## src/rtl/login_pkg.sv

```systemverilog
// Shared types and constants for the keypad login sequencer.
// Holds the FSM state encoding and the per-state output flags.
package login_pkg;

   localparam int DIGITS_PER_FIELD = 4;
   localparam int ENTRY_LEN        = 8;
   localparam int FIELD_W          = 16;

   typedef enum logic [2:0] {
      ST_CLEAR   = 3'd0,
      ST_IDLE    = 3'd1,
      ST_CHECK   = 3'd2,
      ST_GRANT   = 3'd3,
      ST_DENY    = 3'd4,
      ST_LOCKOUT = 3'd5
   } state_t;

   typedef struct packed {
      logic clear_entry;
      logic granted;
      logic denied;
      logic locked;
      logic busy;
   } flags_t;

   function automatic int max_int(input int a, input int b);
      return (a > b) ? a : b;
   endfunction

   // Moore output flags for a state; registered together with the state itself.
   function automatic flags_t state_flags(input state_t s);
      flags_t f;
      f = '0;
      case (s)
         ST_CLEAR:   begin f.clear_entry = 1'b1; f.busy = 1'b1; end
         ST_IDLE:    ;
         ST_CHECK:   f.busy = 1'b1;
         ST_GRANT:   begin f.clear_entry = 1'b1; f.granted = 1'b1; f.busy = 1'b1; end
         ST_DENY:    begin f.clear_entry = 1'b1; f.denied  = 1'b1; f.busy = 1'b1; end
         ST_LOCKOUT: begin f.clear_entry = 1'b1; f.locked  = 1'b1; f.busy = 1'b1; end
         default:    begin f.clear_entry = 1'b1; f.busy = 1'b1; end
      endcase
      return f;
   endfunction

endpackage

```

## src/rtl/login_sequencer_if.sv

```systemverilog
// Keypad-decoder and display/unlock signals of the login sequencer.
// slave is the sequencer side, master the decoder/display side.
interface login_sequencer_if #(
   parameter int UW = 2,
   parameter int FW = 2
);
   logic [3:0]    inputCount;
   logic [15:0]   userNameIn;
   logic [15:0]   passwordIn;
   logic          cancel;
   logic          clearEntry;
   logic          accessGranted;
   logic          accessDenied;
   logic          lockedOut;
   logic [UW-1:0] matchedUser;
   logic [FW-1:0] attemptsLeft;
   logic          entryPhase;
   logic          busy;

   modport slave (
      input  inputCount, userNameIn, passwordIn, cancel,
      output clearEntry, accessGranted, accessDenied, lockedOut,
             matchedUser, attemptsLeft, entryPhase, busy
   );

   modport master (
      output inputCount, userNameIn, passwordIn, cancel,
      input  clearEntry, accessGranted, accessDenied, lockedOut,
             matchedUser, attemptsLeft, entryPhase, busy
   );
endinterface

```

## src/rtl/hold_timer.sv

```systemverilog
// Loadable down-counter that parks at zero; used for grant/deny/lockout hold times.
module hold_timer #(
   parameter int WIDTH = 15
) (
   input  logic             clk1KHz,
   input  logic             resetN,
   input  logic             load,
   input  logic [WIDTH-1:0] value,
   output logic             zero
);

   logic [WIDTH-1:0] count;

   // NOTE: sequential state is written only with non-blocking assignments so every
   // register samples pre-edge values, matching the hardware.
   always_ff @(posedge clk1KHz or negedge resetN) begin
      if (!resetN) begin
         count <= '0;
      end else if (load) begin
         count <= value;
      end else if (count != '0) begin
         count <= count - 1'b1;
      end
   end

   assign zero = (count == '0);

endmodule

```

## src/rtl/login_sequencer.sv

```systemverilog
// Keypad login flow: snapshot an 8-digit entry, scan the credential table one
// entry per cycle, show grant/deny for a fixed time and lock out after repeated failures.
module login_sequencer
   import login_pkg::*;
#(
   parameter int NUM_USERS  = 4,
   parameter int MAX_FAILS  = 3,
   parameter int HOLD_TICKS = 2000,
   parameter int LOCK_TICKS = 30000,
   parameter logic [FIELD_W*NUM_USERS-1:0] USER_TABLE = 64'h4321_9753_2468_1234,
   parameter logic [FIELD_W*NUM_USERS-1:0] PASS_TABLE = 64'h0007_5555_1357_8642
) (
   input logic             clk1KHz,
   input logic             resetN,
   login_sequencer_if.slave bus
);

   localparam int UW     = (NUM_USERS > 1) ? $clog2(NUM_USERS) : 1;
   localparam int FW     = $clog2(MAX_FAILS + 1);
   localparam int TW_RAW = $clog2(max_int(HOLD_TICKS, LOCK_TICKS));
   localparam int TW     = (TW_RAW < 1) ? 1 : TW_RAW;

   localparam logic [TW-1:0] HOLD_LOAD = TW'(HOLD_TICKS - 1);
   localparam logic [TW-1:0] LOCK_LOAD = TW'(LOCK_TICKS - 1);
   localparam logic [UW-1:0] LAST_IDX  = UW'(NUM_USERS - 1);
   localparam logic [FW-1:0] FAILS_MAX = FW'(MAX_FAILS);

   state_t             state;
   flags_t             flags;
   logic [UW-1:0]      idx;
   logic [UW-1:0]      matched_user;
   logic [FW-1:0]      fail_count;
   logic [FIELD_W-1:0] user_snap;
   logic [FIELD_W-1:0] pass_snap;

   logic               entry_match;
   logic               timer_load;
   logic [TW-1:0]      timer_value;
   logic               timer_zero;

   assign entry_match =
      (user_snap == USER_TABLE[FIELD_W*int'(idx) +: FIELD_W]) &&
      (pass_snap == PASS_TABLE[FIELD_W*int'(idx) +: FIELD_W]);

   // The timer loads only on the edge that enters GRANT, DENY or LOCKOUT.
   // NOTE: every always_comb output gets a default first so no latch is inferred.
   always_comb begin
      timer_load  = 1'b0;
      timer_value = HOLD_LOAD;
      case (state)
         ST_CHECK: begin
            if (entry_match || idx == LAST_IDX) timer_load = 1'b1;
         end
         ST_DENY: begin
            if (timer_zero && fail_count == FAILS_MAX) begin
               timer_load  = 1'b1;
               timer_value = LOCK_LOAD;
            end
         end
         default: ;
      endcase
   end

   hold_timer #(.WIDTH(TW)) u_hold_timer (
      .clk1KHz (clk1KHz),
      .resetN  (resetN),
      .load    (timer_load),
      .value   (timer_value),
      .zero    (timer_zero)
   );

   always_ff @(posedge clk1KHz or negedge resetN) begin
      if (!resetN) begin
         state        <= ST_CLEAR;
         flags        <= state_flags(ST_CLEAR);
         idx          <= '0;
         fail_count   <= '0;
         matched_user <= '0;
         user_snap    <= '0;
         pass_snap    <= '0;
      end else begin
         case (state)
            ST_CLEAR: begin
               state <= ST_IDLE;
               flags <= state_flags(ST_IDLE);
            end
            ST_IDLE: begin
               // cancel takes priority over a completed entry
               if (bus.cancel) begin
                  state <= ST_CLEAR;
                  flags <= state_flags(ST_CLEAR);
               end else if (bus.inputCount >= 4'(ENTRY_LEN)) begin
                  state     <= ST_CHECK;
                  flags     <= state_flags(ST_CHECK);
                  user_snap <= bus.userNameIn;
                  pass_snap <= bus.passwordIn;
                  idx       <= '0;
               end
            end
            ST_CHECK: begin
               if (entry_match) begin
                  state        <= ST_GRANT;
                  flags        <= state_flags(ST_GRANT);
                  matched_user <= idx;
                  fail_count   <= '0;
               end else if (idx == LAST_IDX) begin
                  state <= ST_DENY;
                  flags <= state_flags(ST_DENY);
                  if (fail_count != FAILS_MAX) fail_count <= fail_count + 1'b1;
               end else begin
                  idx <= idx + 1'b1;
               end
            end
            ST_GRANT: begin
               if (timer_zero) begin
                  state <= ST_IDLE;
                  flags <= state_flags(ST_IDLE);
               end
            end
            ST_DENY: begin
               if (timer_zero) begin
                  if (fail_count == FAILS_MAX) begin
                     state <= ST_LOCKOUT;
                     flags <= state_flags(ST_LOCKOUT);
                  end else begin
                     state <= ST_IDLE;
                     flags <= state_flags(ST_IDLE);
                  end
               end
            end
            ST_LOCKOUT: begin
               if (timer_zero) begin
                  state      <= ST_IDLE;
                  flags      <= state_flags(ST_IDLE);
                  fail_count <= '0;
               end
            end
            default: begin
               state <= ST_CLEAR;
               flags <= state_flags(ST_CLEAR);
            end
         endcase
      end
   end

   assign bus.clearEntry    = flags.clear_entry;
   assign bus.accessGranted = flags.granted;
   assign bus.accessDenied  = flags.denied;
   assign bus.lockedOut     = flags.locked;
   assign bus.busy          = flags.busy;
   assign bus.matchedUser   = matched_user;
   assign bus.attemptsLeft  = flags.locked ? '0 : (FAILS_MAX - fail_count);
   assign bus.entryPhase    = (bus.inputCount >= 4'(DIGITS_PER_FIELD));

endmodule

```

## src/flat_wrapper.sv

```systemverilog
// flat-port wrapper written by rule: the top's interface ports become plain ports
module login_sequencer_flat import login_pkg::*;
#(
   parameter int NUM_USERS  = 4,
   parameter int MAX_FAILS  = 3,
   parameter int HOLD_TICKS = 2000,
   parameter int LOCK_TICKS = 30000,
   parameter logic [FIELD_W*NUM_USERS-1:0] USER_TABLE = 64'h4321_9753_2468_1234,
   parameter logic [FIELD_W*NUM_USERS-1:0] PASS_TABLE = 64'h0007_5555_1357_8642
)
  (clk1KHz, resetN, bus_inputCount, bus_userNameIn, bus_passwordIn, bus_cancel, bus_clearEntry, bus_accessGranted, bus_accessDenied, bus_lockedOut, bus_matchedUser, bus_attemptsLeft, bus_entryPhase, bus_busy);
  login_sequencer_if #(.UW(2), .FW(2)) bus_i ();
  input logic clk1KHz;
  input logic resetN;
  input wire logic [$bits(bus_i.inputCount)-1:0] bus_inputCount;
  input wire logic [$bits(bus_i.userNameIn)-1:0] bus_userNameIn;
  input wire logic [$bits(bus_i.passwordIn)-1:0] bus_passwordIn;
  input wire logic [$bits(bus_i.cancel)-1:0] bus_cancel;
  output wire logic [$bits(bus_i.clearEntry)-1:0] bus_clearEntry;
  output wire logic [$bits(bus_i.accessGranted)-1:0] bus_accessGranted;
  output wire logic [$bits(bus_i.accessDenied)-1:0] bus_accessDenied;
  output wire logic [$bits(bus_i.lockedOut)-1:0] bus_lockedOut;
  output wire logic [$bits(bus_i.matchedUser)-1:0] bus_matchedUser;
  output wire logic [$bits(bus_i.attemptsLeft)-1:0] bus_attemptsLeft;
  output wire logic [$bits(bus_i.entryPhase)-1:0] bus_entryPhase;
  output wire logic [$bits(bus_i.busy)-1:0] bus_busy;
  assign bus_i.inputCount = bus_inputCount;
  assign bus_i.userNameIn = bus_userNameIn;
  assign bus_i.passwordIn = bus_passwordIn;
  assign bus_i.cancel = bus_cancel;
  assign bus_clearEntry = bus_i.clearEntry;
  assign bus_accessGranted = bus_i.accessGranted;
  assign bus_accessDenied = bus_i.accessDenied;
  assign bus_lockedOut = bus_i.lockedOut;
  assign bus_matchedUser = bus_i.matchedUser;
  assign bus_attemptsLeft = bus_i.attemptsLeft;
  assign bus_entryPhase = bus_i.entryPhase;
  assign bus_busy = bus_i.busy;
  login_sequencer #(.NUM_USERS(NUM_USERS), .MAX_FAILS(MAX_FAILS), .HOLD_TICKS(HOLD_TICKS), .LOCK_TICKS(LOCK_TICKS), .USER_TABLE(USER_TABLE), .PASS_TABLE(PASS_TABLE)) u_core (.clk1KHz(clk1KHz), .resetN(resetN), .bus(bus_i));
endmodule
```

## config.mk

```make
export PLATFORM = asap7
export DESIGN_NAME = login_sequencer_flat
export DESIGN_NICKNAME = d
export VERILOG_FILES = /design/src/rtl/login_pkg.sv /design/src/rtl/login_sequencer_if.sv /design/src/rtl/hold_timer.sv /design/src/rtl/login_sequencer.sv /design/src/flat_wrapper.sv
export SDC_FILE = /design/constraint.sdc
export NUM_CORES = 1
export LEC_CHECK = 0
export ABC_AREA = 1
export BUFFER_PORTS_ARGS = -buffer_cell BUFx3_ASAP7_75t_R
export CAP_MARGIN = 20
export CORE_ASPECT_RATIO = 1.2
export CORE_MARGIN = 1.5
export CORE_UTILIZATION = 60
export CORNER = TC
export CTS_CLUSTER_DIAMETER = 30
export DETAILED_ROUTE_END_ITERATION = 10
export PLACE_DENSITY = 0.81
export SETUP_SLACK_MARGIN = 5.0
export SLEW_MARGIN = 20
export SYNTH_ARGS = -nofsm -noshare
export SYNTH_HDL_FRONTEND = slang
export SYNTH_SLANG_ARGS = --single-unit
```

## constraint.sdc

```tcl
# times in ps, capacitances in fF
create_clock -name clk1KHz -period 468 [get_ports clk1KHz]
set_input_delay 23.4 -clock clk1KHz [delete_from_list [all_inputs] [get_ports clk1KHz]]
set_output_delay 23.4 -clock clk1KHz [all_outputs]
set_load 1 [all_outputs]
```

==> impl_results.md, run 1 <==
* M2 Routed Length at 382 um
* Crit path largest cell delay at 110 ps
* CP endpoint: u_core.state[1]
* Setup TNS at 0 ps
* Reg2reg path depth at 12
* CTS tree: built
* PortBufs at 46
* Yosys Warn Count at 1
* Final ANT Viol Nets at 0
* Ant diodes at 0
* Critical Path Source: u_core.idx[1]
* Avg Cell Area, Syn at 0.135 um2
* Fmax at 2.40 GHz
* Total gr overflow at 0
* Final wirelength at 1.14 mm
* Top sig layer: M5
* CP most frequent cell: NAND2x1
* Final #Nets at 682
* GRT Total Usage at 8.19%
* Area of the core at 103 um2
* Routed M3 length at 640 um
* Starting Density at 61.6%
* Area added between synthesis and finish at 23.1%
* Htree depth at 3
* DR iter-0 viols at 83
* Seq cells post-synth at 61
* Tcrit/Tclk final at 88.9%
* I/O pins at 49
* Worst-path fanout max at 9
* Avg Vias per Cell at 6.01
* RD Place Congestion at 0.520
* RSZ-0062 raised after global routing: false
* Count of final setup violators at 0
* FF-to-FF Start: u_core.idx[1]
* R2R Setup Slk at 52 ps
* Cell variety after synth at 28
* Clock sink count at 61
* Post-DP HPWL at 803 um
* Max VDD drop at 0.00491 V
* Slew @ Worst Pin at 191 ps
* Die Ht at 14.3 um
* Cell Area, Synth at 63.7 um2
* DRC Markers at 0
* Static Leak at 0.0520 uW
* Max-cap violations at 0
* Max clock buf depth at 2
* Slew Limit Fails at 0
* Total CTS buffers at 9
* Wire length on M4 at 72 um
* Setup repair bufs after CTS at 0
* Synth Instances at 470
* Full die area at 177 um2
* CP Class: flip-flop to flip-flop
* Startpoint type of the worst setup path: flip-flop
* Die width at 12.4 um
* Vias in the first global route at 4302
* Share of layout cells above drive strength 1 at 29.6%
* Cell Chain, Critical Path: BUFx3 -> NAND2x1 -> NAND2x1 -> NAND2x1 -> INVx1 -> NAND2x1 -> NOR2x1 -> NAND2x1 -> OAI21x1 -> OAI21x1 -> NAND2x1 -> NAND2x1
* Hold WS at 3.90 ps
* Post-synthesis sequential area ratio at 36.3%
* Root Buffer: BUFx4
* Required time of the worst setup path at 512 ps
* Setup Skew at 4.13 ps
* Slowest stage cell, crit path: DFFASRHQNx1
* Skew-Pair Late Insertion Delay at 63 ps
* Area of the multi-input gates at 36.4 um2
* Reg2reg end: u_core.state[1]
* FF+latch area at 23.1 um2
* Fillers at 519
* Power density cells at 15000 nW/um2
* Crit path arrival time at 459 ps
* First-pass GRT wire length at 1.91 mm
* CP endpoint kind: flip-flop
* Hold crit path type: input pin to async pin
* Detailed-route wire length per cell at 1.56 um
* Min cycle time layout at 416 ps
* Slew Limit Headroom at 40.2%
* Core Rows at 41
* Drt pass-1 iters at 4
* Largest net degree at the start of global routing at 62
* Outcome: finished, final reports clean
* Via count at 4390
* Worst-path clk slew at 20 ps
* Hold Fails Final Rpt at 0
==> routing by layer <==
| metal | track usage, % | vias up |
|---|---|---|
| M6 | 0 | 0 |
| M5 | 2.90 | 0 |
| M1 | - | 1768 |
| M4 | 2.19 | 33 |
| M7 | 0 | - |
| M3 | 18.1 | 169 |
| M2 | 16.4 | 2420 |
==> what timing repair did <==
action,4_1_cts,5_1_grt
gates resized for setup,0,0
endpoints found under the hold margin,91,0
hold buffers,65,0
==> Yosys cell counts, drive strengths merged <==
cell | number | area share, %
TIEHI | 1 | 0.069
OR4 | 2 | 0.32
XNOR2 | 9 | 2.3
AO221 | 1 | 0.23
NOR2 | 78 | 11
XOR2 | 32 | 8.1
AND2 | 9 | 1.2
AOI21 | 15 | 2.7
NAND2 | 74 | 10
INV | 55 | 3.9
OR2 | 2 | 0.27
AOI211 | 1 | 0.27
OAI21 | 30 | 5.5
AO21 | 43 | 5.9
NOR3 | 8 | 2.0
BUF | 14 | 2.6
DFFASRHQN | 61 | 36
AND3 | 17 | 2.3
OAI22 | 1 | 0.23
NAND3 | 17 | 4.3
==> stage by stage <==
stage                     utilization [%]  power, uW  cells  worst slack [ps]  cell area (um2)
final                                75.8       1180    730              52.2             78.3
after global routing                 75.8       1220    730              36.1             78.3
after CTS                            75.8       1180    730              53.0             78.3
after detailed placement             69.2       1030    649              55.2             71.6
after global placement               69.2       1020    649              57.5             71.6
after floorplan                         -        977    530               124             66.3
==> state kept, by name, summed over array words and instances (netlist names) <==
name / count
u_core.pass_snap: 16
u_core.user_snap: 16
u_core.u_hold_timer.count: 15
u_core.state: 3
u_core.bus.matchedUser: 2
u_core.fail_count: 2
u_core.idx: 2
u_core.bus.accessDenied: 1
u_core.bus.accessGranted: 1
u_core.bus.busy: 1
u_core.bus.clearEntry: 1
u_core.bus.lockedOut: 1
==> cell usage in the layout, fill, tap and decap left out <==
cell type    instances
AO221x1              1
INVx1               52
BUFx4                9
NAND2x2              3
AND2x2               9
BUFx2               66
OR4x1                2
NOR2x2               3
INVx2                2
NOR3x1               8
AO21x1              43
NAND2x1             71
AOI211x1             1
OAI22x1              1
NAND3x1             17
AOI21x1             15
NOR2x1              75
OAI21x1             30
TIEHIx1             61
INVx4                2
DFFASRHQNx1         61
XOR2x2              31
BUFx6f               1
OR2x2                2
XNOR2x2              9
BUFx3               50
XOR2x1               1
BUFx8                2
BUFx10               3
AND3x1              17
==> worst max-delay path, delay by kind of cell, from the launching register on <==
kind / cells / cell delay [ps]
AOI/OAI and AO/OA: 2 / 67
buffers and inverters: 2 / 65
DFF: 1 / 110
and+or+nand+nor: 8 / 149
==> logic make-up after synthesis <==
| kind of cell | after synthesis | synth area share [%] |
|---|---|---|
| AND/OR/NAND/NOR | 207 | 31.9 |
| AO/OA/AOI/OAI | 91 | 14.9 |
| buffers and inverters | 69 | 6.46 |
| flip-flops | 61 | 36.3 |
| XOR/XNOR | 41 | 10.4 |
| other | 1 | 0.0687 |
==> how the worst min path moves through the flow <==
stage	slack, ps	startpoint	endpoint
after floorplan	-3	resetN	u_core.bus.busy
after global placement	47	bus_userNameIn[10]	u_core.user_snap[10]
after detailed placement	47	bus_passwordIn[8]	u_core.pass_snap[8]
after CTS	4	bus_cancel	u_core.state[1]
after global routing	5	bus_cancel	u_core.bus.clearEntry
final	4	resetN	u_core.state[0]
==> layout make-up <==
class / count / share of cell area, %
multi-input cells: 339 / 46.4
repair buffers: 116 / 11.8
clock inverters: 1 / 0.112
well taps: 82 / 3.05
tie cells: 61 / 3.41
inverters: 55 / 3.16
flip-flops and latches: 61 / 29.5
clock buffers: 15 / 2.49
==> power by group <==
part	leakage, uW	internal [uW]	switching [uW]
Combinational	0.0391	326	381
Clock	0.00264	78.3	56.4
Sequential	0.0103	248	87.1
Total	0.0520	653	524
(Power assumes the default switching activity.)
==> run 2: changes to the inputs <==
--- a/config.mk
+++ b/config.mk
@@ -12,9 +12,9 @@
 export CORE_MARGIN = 1.5
 export CORE_UTILIZATION = 60
 export CORNER = TC
-export CTS_CLUSTER_DIAMETER = 30
 export DETAILED_ROUTE_END_ITERATION = 10
 export PLACE_DENSITY = 0.81
+export RECOVER_POWER = 100
 export SETUP_SLACK_MARGIN = 5.0
 export SLEW_MARGIN = 20
 export SYNTH_ARGS = -nofsm -noshare
==> impl_results.md, run 2 (synthesis results as in run 1) <==
* Outcome: finished, final reports clean
* Skew-Pair Late Insertion Delay at 63 ps (about the same)
* Most common cell after layout, fill and taps aside: BUFx2
* Avg Vias per Cell at 5.97 (-0.71%)
* Worst-path clk slew at 20 ps (about the same)
* Vias in the first global route at 4302 (unchanged)
* First-pass GRT wire length at 1.91 mm (unchanged)
* Largest regs: u_core.pass_snap: 16 flops, u_core.user_snap: 16 flops, u_core.u_hold_timer.count: 15 flops
* Fmax at 2.34 GHz (-2.8%)
* Count of final setup violators at 0 (unchanged)
* Max VDD drop at 0.00492 V (+0.19%)
* Total gr overflow at 0 (unchanged)
* Crit path arrival time at 485 ps (+26 ps)
* Setup Skew at 4.11 ps (-0.0257 ps)
* Worst-path fanout max at 9 (unchanged)
* PortBufs at 46 (unchanged)
* Final #Nets at 682 (unchanged)
* Total CTS buffers at 9 (unchanged)
* Setup TNS at 0 ps (unchanged)
* Root Buffer: BUFx4
* Via count at 4359 (-0.71%)
* Hold crit path type: input pin to flip-flop
* Die Ht at 14.3 um (unchanged)
* Post-DP HPWL at 803 um (unchanged)
* Drt pass-1 iters at 4 (unchanged)
* Largest net degree at the start of global routing at 62 (unchanged)
* Core Rows at 41 (unchanged)
* Fin util at 75.4% (-0.31 points)
* DR iter-0 viols at 74 (-11%)
* CP Class: flip-flop to flip-flop
* Detailed-route wire length per cell at 1.56 um (unchanged)
* RD Place Congestion at 0.520 (unchanged)
* Ant diodes at 0 (unchanged)
* Final ANT Viol Nets at 0 (unchanged)
* GRT Total Usage at 8.19% (unchanged)
* Non-filler cells, final at 730 (unchanged)
* Share of layout cells above drive strength 1 at 29.5% (-0.15 points)
* CTS resizes at 0 (unchanged)
* Max-cap violations at 0 (unchanged)
* Slew @ Worst Pin at 277 ps (+86.0 ps)
* Commonest non-fill, non-tap cells in the layout: 80 x BUFx2, 76 x NOR2x1, 71 x NAND2x1, 61 x DFFASRHQNx1, 61 x TIEHIx1
* DRC Markers at 0 (unchanged)
* Power density cells at 15100 nW/um2 (+0.20%)
* Full die area at 177 um2 (unchanged)
* Starting Density at 61.6% (unchanged)
* Clock sink count at 61 (unchanged)
* Static Leak at 0.0510 uW (-1.9%)
* Slew Limit Fails at 0 (unchanged)
* Startpoint type of the worst setup path: flip-flop
* CTS tree: built
* Required time of the worst setup path at 525 ps (+14 ps)
* Tcrit/Tclk final at 91.4% (+2.6 points)
* Hold Fails Final Rpt at 0 (unchanged)
* Hold WS at 5.93 ps (+2.03 ps)
* Final wirelength at 1.14 mm (unchanged)
* CP endpoint kind: flip-flop
* Die width at 12.4 um (unchanged)
* Area added between synthesis and finish at 22.6%
* Slew Limit Headroom at 13.3% (-27 points)
* Area of the core at 103 um2 (unchanged)
* Min cycle time layout at 428 ps (+12.1 ps)
* I/O pins at 49 (unchanged)
* Post-placement cell count at 649 (unchanged)
* Htree depth at 3 (unchanged)
* RSZ-0062 raised after global routing: false
* Max clock buf depth at 2 (unchanged)
==> run 2: cell types whose count changed in the layout (fill, tap and decap cells not counted) <==
| cell | delta |
|---|---|
| BUFx3 | -13 |
| BUFx2 | +14 |
| BUFx6f | -1 |
| NOR2x1 | +1 |
| NOR2x2 | -1 |
==> run 2: through the flow <==
step                area (um2)  worst slack (ps)  total power, uW
floorplan                 66.3               124              977
global placement          71.6              57.5             1020
detailed placement        71.6              55.2             1030
CTS                       78.3              53.0             1180
global route              78.0              22.3             1220
finish                    78.0              40.1             1170
==> run 2: timing repair <==
item | 4_1_cts | 5_1_grt
setup buffers | 0 | 0
hold buffers | 65 | 0
hold endpoints to repair | 91 | 0
==> run 2: layout make-up <==
cell class                 count  area (um2)
multi-input combinational    339        36.3
sequential                    61        23.1
tie                           61        2.67
clock buffer                  15        1.95
tap                           82        2.39
clock inverter                 1      0.0875
inverter                      55        2.48
fill                         532        25.4
timing repair buffer         116        9.00
==> run 2: metal layers <==
layer  GRT usage [%]  wire length (um)  up-vias
M1                 -                 -     1768
M2              16.4               382     2389
M3              18.1               641      169
M4              2.19                71       33
M5              2.90                41        0
M6                 0                 0        0
M7                 0                 0        -
==> run 2: power breakdown <==
part           switching, uW  total, uW  internal, uW
Combinational            381        704           324
Clock                   56.6        135          78.3
Sequential              87.2        335           248
Total                    524       1170           650
==> run 2: path summary, 6_finish.rpt <==
| kind | startpoint | endpoint | slack, ps | depth (start not counted) |
|---|---|---|---|---|
| max | u_core.idx[1] | u_core.u_hold_timer.count[6] | 40 | 12 |
| min | bus_cancel | u_core.state[1] | 6 | 5 |
| max reg2reg | u_core.idx[1] | u_core.u_hold_timer.count[6] | 40 | 12 |
| min reg2reg | u_core.bus.matchedUser[0] | u_core.bus.matchedUser[0] | 56 | 1 |
| max in group asynchronous | resetN | u_core.bus.clearEntry | 341 | 2 |
| min in group asynchronous | resetN | u_core.state[0] | 29 | 2 |
==> run 2: critical path, cell delays in order (launching register included) <==
cell and delay [ps]:
DFFASRHQNx1 110, BUFx2 56, NAND2x1 27, NAND2x1 15
NAND2x1 27, INVx1 15, NAND2x1 16, NOR2x1 13
NAND2x1 19, NOR2x1 27, NOR2x1 37, NOR2x1 29
AO21x1 28
